==> src/rtl/utf8_decoder.sv <==
// Streaming UTF-8 decoder: one byte per cycle in, registered scalar value and status out.
// Define UTF8_DECODER_STRICT_EN to reject overlong, surrogate and >0x10FFFF second bytes.
// The data input is byte_i because 'byte' is a reserved SystemVerilog keyword.
module utf8_decoder (
  input  logic        clock,
  input  logic        reset,
  input  logic        allow,
  input  logic        finish,
  input  logic [7:0]  byte_i,
  output logic [20:0] code_point,
  output logic [1:0]  status
);

  typedef enum logic [1:0] {IDLE, NEED1, NEED2, NEED3} state_t;

  localparam logic [1:0] ST_NONE = 2'b00;
  localparam logic [1:0] ST_CP   = 2'b01;
  localparam logic [1:0] ST_ERR  = 2'b10;
  localparam logic [1:0] ST_DONE = 2'b11;

  state_t      state_q;
  logic [20:0] acc_q;
  logic [20:0] cp_q;
  logic [1:0]  status_q;
  logic        bad2;

  function automatic logic is_cont(input logic [7:0] b);
    return b[7:6] == 2'b10;
  endfunction

`ifdef UTF8_DECODER_STRICT_EN
  // Remembers which lead byte constrains the range of the following byte.
  typedef enum logic [2:0] {CHK_NONE, CHK_E0, CHK_ED, CHK_F0, CHK_F4} chk_t;
  chk_t chk_q;

  function automatic chk_t lead_chk(input logic [7:0] b);
    case (b)
      8'hE0:   return CHK_E0;
      8'hED:   return CHK_ED;
      8'hF0:   return CHK_F0;
      8'hF4:   return CHK_F4;
      default: return CHK_NONE;
    endcase
  endfunction

  function automatic logic second_bad(input chk_t c, input logic [7:0] b);
    case (c)
      CHK_E0:  return b < 8'hA0;
      CHK_ED:  return b > 8'h9F;
      CHK_F0:  return b < 8'h90;
      CHK_F4:  return b > 8'h8F;
      default: return 1'b0;
    endcase
  endfunction
`endif

  always_comb begin
`ifdef UTF8_DECODER_STRICT_EN
    bad2 = second_bad(chk_q, byte_i);
`else
    bad2 = 1'b0;
`endif
  end

  always_ff @(posedge clock or negedge reset) begin
    if (!reset) begin
      state_q  <= IDLE;
      acc_q    <= '0;
      cp_q     <= '0;
      status_q <= ST_NONE;
`ifdef UTF8_DECODER_STRICT_EN
      chk_q    <= CHK_NONE;
`endif
    end else begin
      status_q <= ST_NONE;
      if (finish) begin
        // End of stream outranks any byte presented in the same cycle.
        status_q <= (state_q == IDLE) ? ST_DONE : ST_ERR;
        state_q  <= IDLE;
        acc_q    <= '0;
`ifdef UTF8_DECODER_STRICT_EN
        chk_q    <= CHK_NONE;
`endif
      end else if (allow) begin
`ifdef UTF8_DECODER_STRICT_EN
        chk_q <= (state_q == IDLE) ? lead_chk(byte_i) : CHK_NONE;
`endif
        if (state_q == IDLE) begin
          if (!byte_i[7]) begin
            cp_q     <= {13'd0, byte_i};
            status_q <= ST_CP;
          end else if (byte_i inside {[8'hC2:8'hDF]}) begin
            acc_q   <= {16'd0, byte_i[4:0]};
            state_q <= NEED1;
          end else if (byte_i inside {[8'hE0:8'hEF]}) begin
            acc_q   <= {17'd0, byte_i[3:0]};
            state_q <= NEED2;
          end else if (byte_i inside {[8'hF0:8'hF4]}) begin
            acc_q   <= {18'd0, byte_i[2:0]};
            state_q <= NEED3;
          end else begin
            status_q <= ST_ERR;
          end
        end else if (!is_cont(byte_i) || bad2) begin
          status_q <= ST_ERR;
          state_q  <= IDLE;
          acc_q    <= '0;
        end else if (state_q == NEED1) begin
          cp_q     <= {acc_q[14:0], byte_i[5:0]};
          status_q <= ST_CP;
          state_q  <= IDLE;
          acc_q    <= '0;
        end else begin
          acc_q   <= {acc_q[14:0], byte_i[5:0]};
          state_q <= (state_q == NEED3) ? NEED2 : NEED1;
        end
      end
    end
  end

  assign code_point = cp_q;
  assign status     = status_q;

endmodule

==> config.mk <==
export PLATFORM = ihp-sg13g2
export DESIGN_NAME = utf8_decoder
export DESIGN_NICKNAME = d
export VERILOG_FILES = /design/src/rtl/utf8_decoder.sv
export SDC_FILE = /design/constraint.sdc
export NUM_CORES = 1
export LEC_CHECK = 0
export BUFFER_PORTS_ARGS = -buffer_cell sg13g2_buf_2
export CORE_ASPECT_RATIO = 0.6
export CORE_MARGIN = 24
export CORE_UTILIZATION = 24
export DETAILED_ROUTE_END_ITERATION = 6
export SLEW_MARGIN = 10
export SYNTH_ARGS = -nofsm -noshare
export SYNTH_HDL_FRONTEND = slang
export SYNTH_SLANG_ARGS = --single-unit
==> constraint.sdc <==
create_clock -name clock -period 3.8 [get_ports clock]
set_clock_uncertainty 0.1 [all_clocks]
set_input_delay 0.95 -clock clock [delete_from_list [all_inputs] [get_ports clock]]
set_output_delay 0.95 -clock clock [all_outputs]
set_load 0.02 [all_outputs]
==> flow_metrics.env, run 1 <==
export IMPL_synth_area_leaders="dfrbpq_1 55%, mux2_1 8.2%, o21ai_1 5.6%"
export IMPL_clockPowerShare=0.289
export IMPL_vias=1406
export IMPL_switching_share=0.165
export IMPL_min_period_ns=2.44
export IMPL_power_frac_seq=0.625
export IMPL_antenna_found_initial=0
export IMPL_cap_violations=0
export IMPL_die_y_um=142
export IMPL_seq_area_mm2=0.00196
export IMPL_p_comb_frac=0.086
export IMPL_cts_buffers=9
export IMPL_fmax_mhz=410
export IMPL_grt_start_max_net_pins=9
export IMPL_setup_viol=0
export IMPL_slew_limit_headroom=0.869
export IMPL_p_int_uw=807
export IMPL_syn_nets=200
export IMPL_cts_resized=0
export IMPL_drive_gt1_frac=0.214
export IMPL_cp_slowest_cell="nor4_1"
export IMPL_path_cells="buf_2, nor2b_2, a21oi_1, nor4_1, buf_1, buf_1, buf_1, nand3_1, o21ai_1"
export IMPL_antenna_cells=0
export IMPL_avgViaCountPerCell=5.91
export IMPL_synth_area_mm2=0.00353
export IMPL_required_ns=3.74
export IMPL_slowest_delay_ns=0.27
export IMPL_powerDensity_mw_per_mm2=240
export IMPL_crit_type="in2reg"
export IMPL_seq_area_frac_synth=0.555
export IMPL_nNetsFinal=252
export IMPL_synth_common_cells="40 x dfrbpq_1, 22 x o21ai_1, 18 x inv_1"
export IMPL_period_share=0.642
export IMPL_slew_viol_final=0
export IMPL_status="finished clean"
export IMPL_p_switching_uw=160
export IMPL_rows=24
export IMPL_crit_top_cell="buf_1"
export IMPL_cts_root_buffer="buf_8"
export IMPL_hold_class="reg2reg"
export IMPL_clk_latency_ns=0.17
export IMPL_yosysWarnings=1
export IMPL_end_kind="register"
export IMPL_die_area_mm2=0.0291
export IMPL_port_buffers=34
export IMPL_peakVddDrop_mv=3.51
export IMPL_crit_buf_inv=4
export IMPL_drc=0
export IMPL_ioPinCount=35
export IMPL_tritoncts="done"
export IMPL_synth_top_area_frac=0.555
export IMPL_cts_path_max_buffers=2
export IMPL_cts_clk_slew_worst_paths_ns=0.03
export IMPL_grt_use_total=0.0331
export IMPL_synthCells=188
export IMPL_yosys_area_top_type="dfrbpq_1"
export IMPL_wl_per_cell_um=28.2
export IMPL_drt_initial_drc_count=45
export IMPL_gp_congestion=0.497
export IMPL_avgSynthCellArea_um2=18.8
export IMPL_die_x_um=205
export IMPL_holdBufCountCts=0
export IMPL_dr_pass1_iters=4
export IMPL_synthDistinctLibCells=27
export IMPL_path_delay_family="buffers and inverters"
export IMPL_synth_seq_cells=40
export IMPL_cp_max_fo=8
export IMPL_multi_input_area_mm2=0.00132
export IMPL_core_area_mm2=0.0142
export IMPL_routed_wl_um=6720
export IMPL_cp_arrival_ns=2.38
export IMPL_ant_nets=0
export IMPL_htreeDepth=3
export IMPL_clock_sinks=40
export IMPL_initial_core_util=0.249
export IMPL_cellLeakagePower_nw=654
export IMPL_dp_hpwl_um=5340
export IMPL_drv_fanout=0
export IMPL_grt_overflow_total=0
export IMPL_cts_setup_buffers=0
export IMPL_ys_flop_type="dfrbpq_1"
export IMPL_worstMarginPinSlew_ns=0.329
export IMPL_fillers=958
export IMPL_startpoint_type="primary input"
export IMPL_rsz0062_at_grt="no"
export IMPL_taps=0
export IMPL_syn_to_final_growth_pct=13.9
export IMPL_hold_viol=0
export IMPL_grt_pass1_vias=1587
export IMPL_grt_pass1_wl_um=10500
export IMPL_setup_tns_ns=0
export IMPL_yosysMostFrequentCell="dfrbpq_1"
export IMPL_holdWs_ns=0.186
cells by family (layout without fill, tap and decap cells):
logic type,count (synthesis),after routing,share of synthesized area
buffers and inverters,29,79,0.0729
muxes,23,23,0.122
and+or+nand+nor,64,64,0.165
DFF,40,40,0.555
AOI/OAI and AO/OA,32,32,0.0858
worst paths after layout:
kind                            depth (start not counted)  startpoint              to  slack (ns)
worst min-delay path                                    2   acc_q[13]  code_point[19]        0.19
worst max-delay path                                    9   byte_i[7]  code_point[11]        1.36
worst min register to register                          2   acc_q[13]  code_point[19]        0.19
worst max register to register                          8  state_q[0]  code_point[11]        2.14
max in group asynchronous                               4       reset       status[1]        1.96
min in group asynchronous                               1       reset  code_point[11]        0.89
worst min-delay path: cells and delay by family (launching register included):
kind | cells | cell delay [ns]
compound gates | 1 | 0.04
flops | 1 | 0.17
simple gates | 1 | 0.04
power by group through the flow:
| stage | Sequential, mW | Combinational, mW | Clock (mW) |
|---|---|---|---|
| after floorplan | 0.619 | 0.0410 | 0 |
| after global placement | 0.609 | 0.0850 | 0 |
| after detailed placement | 0.609 | 0.0850 | 0 |
| after CTS | 0.605 | 0.0858 | 0.285 |
| after global routing | 0.606 | 0.0917 | 0.302 |
| final | 0.604 | 0.0833 | 0.280 |
stage by stage:
| stage | worst slack [ns] | util | cells | area [µm²] | power, mW |
|---|---|---|---|---|---|
| 2_1_floorplan | 1.82 | - | 188 | 3530 | 0.660 |
| 3_3_place_gp | 1.21 | 0.269 | 229 | 3810 | 0.694 |
| 3_5_place_dp | 1.20 | 0.269 | 229 | 3810 | 0.694 |
| 4_1_cts | 1.39 | 0.283 | 238 | 4020 | 0.975 |
| 5_1_grt | 1.26 | 0.283 | 238 | 4020 | 1.00 |
| 6_report | 1.36 | 0.283 | 238 | 4020 | 0.967 |
state kept, by name, indices dropped and copies added, names as in the netlist:
signal,flops
acc_q,15
code_point,21
state_q,2
status,2
per-layer routing:
layer   track usage  wire (µm)  vias up
Metal1            -          -      762
Metal5            0          0        -
Metal2       0.0713       3140      620
Metal3       0.0618       3490       24
Metal4            0         90        0
area by class of cell:
cell class | instances | share of cell area
inverter | 18 | 0.0243
timing repair buffer | 52 | 0.109
sequential | 40 | 0.487
clock buffer | 9 | 0.0528
multi-input combinational | 119 | 0.327
cell usage in the layout (no fill, tap or decap), drive strengths merged:
cell,instances
inv,18
nand4,1
nand2b,1
nor4,1
nand2,5
nand3,14
mux2,23
dfrbpq,40
o21ai,22
a21o,3
and4,1
or4,1
nor3,2
a21oi,6
and2,13
nor2b,17
nor2,6
a22oi,1
or2,1
buf,61
nand3b,1
No activity file was read; power rests on OpenSTA's default activity.
==> run 2: changes to the inputs <==
==> constraint.sdc (replaced) <==
create_clock -name clock -period 2.15 [get_ports clock]
set_clock_uncertainty 0.1 [all_clocks]
set_input_delay 0.5375 -clock clock [delete_from_list [all_inputs] [get_ports clock]]
set_output_delay 0.5375 -clock clock [all_outputs]
set_load 0.02 [all_outputs]
==> run 2 against run 1 <==
Combinational power grew 78%. Final cell count grew 1.7%. First-iteration DRC count grew 71%. Clock-buffer cell count is the same. Register-to-register slack lost 1.3 ns. Sequential power grew 77%. Via count grew 0.28%. Sequential share of layout area shrank 0.35 points. Core utilization grew 0.20 points. Sequential cell count is the same. Largest cell class unchanged. Largest power group unchanged.
==> flow_metrics.env, run 2 (synthesis gave the netlist of run 1 again) <==
export IMPL_p_int_mw=1.43
export IMPL_clk_latency_ns=0.17
export IMPL_p_switching_uw=282
export IMPL_final_common_cell="dfrbpq_1"
export IMPL_cts_root_buffer="buf_8"
export IMPL_avgViaCountPerCell=5.83
export IMPL_cp_slowest_cell="buf_1"
export IMPL_wl_per_cell_um=27.9
export IMPL_peakVddDrop_mv=2.87
export IMPL_holdWs_ns=0.187
export IMPL_die_x_um=205
export IMPL_clockPowerShare=0.288
export IMPL_path_delay_family="buffers and inverters"
export IMPL_switching_share=0.165
export IMPL_wl_metal3_um=3430
export IMPL_antenna_cells=0
export IMPL_taps=0
export IMPL_rsz0062_at_grt="no"
export IMPL_reg2reg_depth=7
export IMPL_path_cells="buf_2, nor2b_2, a21oi_1, nor4_1, buf_1, buf_1, buf_1, o21ai_1"
export IMPL_syn_to_final_growth_pct=14.7
export IMPL_die_y_um=142
export IMPL_setup_viol=0
export IMPL_grt_pass1_wl_um=10500
export IMPL_period_share=0.784
export IMPL_grt_overflow_total=0
export IMPL_antenna_found_initial=0
export IMPL_routed_wl_um=6750
export IMPL_cp_max_fo=8
export IMPL_grt_use_total=0.0331
export IMPL_stdcell_count=242
export IMPL_grt_pass1_vias=1582
export IMPL_crit_cells=8
export IMPL_ioPinCount=35
export IMPL_status="finished clean"
export IMPL_cts_path_max_buffers=2
export IMPL_initial_core_util=0.249
export IMPL_largest_register_ffs=21
export IMPL_rows=24
export IMPL_metal4_length_um=67
export IMPL_nNetsFinal=256
export IMPL_gp_congestion=0.496
export IMPL_dr_pass1_iters=4
export IMPL_hold_class="reg2reg"
export IMPL_die_area_mm2=0.0291
export IMPL_slowest_delay_ns=0.20
export IMPL_ant_nets=0
export IMPL_grt_start_max_net_pins=9
export IMPL_cts_buffers=9
export IMPL_p_comb_frac=0.087
export IMPL_slew_limit_headroom=0.898
export IMPL_crit_top_cell="buf_1"
export IMPL_hold_viol=0
export IMPL_min_period_ns=1.68
export IMPL_cp_arrival_ns=1.63
export IMPL_cts_setup_buffers=0
export IMPL_slew_viol_final=0
export IMPL_cts_resized=0
export IMPL_startpoint_type="primary input"
export IMPL_power_frac_seq=0.625
export IMPL_holdBufCountCts=0
export IMPL_post_route_util=0.286
export IMPL_port_buffers=34
export IMPL_drv_fanout=0
export IMPL_drt_metal2_wl_um=3250
export IMPL_core_area_mm2=0.0142
export IMPL_cap_violations=0
export IMPL_drt_initial_drc_count=77
export IMPL_tritoncts="done"
export IMPL_setup_tns_ns=0
export IMPL_clock_sinks=40
export IMPL_power_mw=1.71
export IMPL_fmax_mhz=594
export IMPL_crit_type="in2reg"
export IMPL_htreeDepth=3
export IMPL_powerDensity_mw_per_mm2=422
export IMPL_required_ns=2.10
export IMPL_hold_depth=2
export IMPL_worstMarginPinSlew_ns=0.256
export IMPL_layout_common_cells="40 x dfrbpq_1, 34 x buf_2, 22 x o21ai_1, 22 x buf_1, 18 x inv_1"
export IMPL_dp_hpwl_um=5430
export IMPL_drive_gt1_frac=0.211
export IMPL_cellLeakagePower_nw=653
export IMPL_drc=0
export IMPL_end_kind="register"
export IMPL_vias=1410
export IMPL_numPlacedInstances=233
export IMPL_crit_buf_inv=4
export IMPL_cts_clk_slew_worst_paths_ns=0.03
## run 2: path summary, 6_finish.rpt
kind                             from              to  slack [ns]
max                         byte_i[7]  code_point[10]        0.47
min                         acc_q[13]  code_point[19]        0.19
max reg2reg                state_q[0]  code_point[10]        0.81
min reg2reg                 acc_q[13]  code_point[19]        0.19
max in group asynchronous       reset       status[0]        0.95
min in group asynchronous       reset  code_point[11]        0.47
## run 2: layout make-up
type	count	area, µm²
sequential	40	1960
timing repair buffer	56	468
inverter	18	98.0
multi-input combinational	119	1320
clock buffer	9	212
fill	947	10100
## run 2: layer usage
layer	GRT usage	vias to the layer above	share of wire
Metal1	-	773	-
Metal2	0.0734	627	0.48
Metal3	0.0605	10	0.51
Metal4	0	0	0.0099
Metal5	0	-	0
## run 2: per-stage QoR
stage | setup slack, ns | area (µm²)
floorplan | 0.579 | 3530
global placement | 0.354 | 3840
detailed placement | 0.307 | 3840
CTS | 0.491 | 4050
global route | 0.389 | 4050
finish | 0.465 | 4050
## run 2: worst reg2reg max path, delay by kind of cell (launching register included)
family	cells	stage delay (ns)
DFF	1	0.22
AOI/OAI and AO/OA	2	0.11
and+or+nand+nor	2	0.25
buffers and inverters	3	0.53
## run 2: power groups by stage
stage	Clock, mW	Combinational, mW	Sequential (mW)
final	0.493	0.148	1.07
after floorplan	0	0.0725	1.09
after global placement	0	0.150	1.08
after CTS	0.501	0.152	1.07
after global routing	0.529	0.163	1.07
after detailed placement	0	0.152	1.08
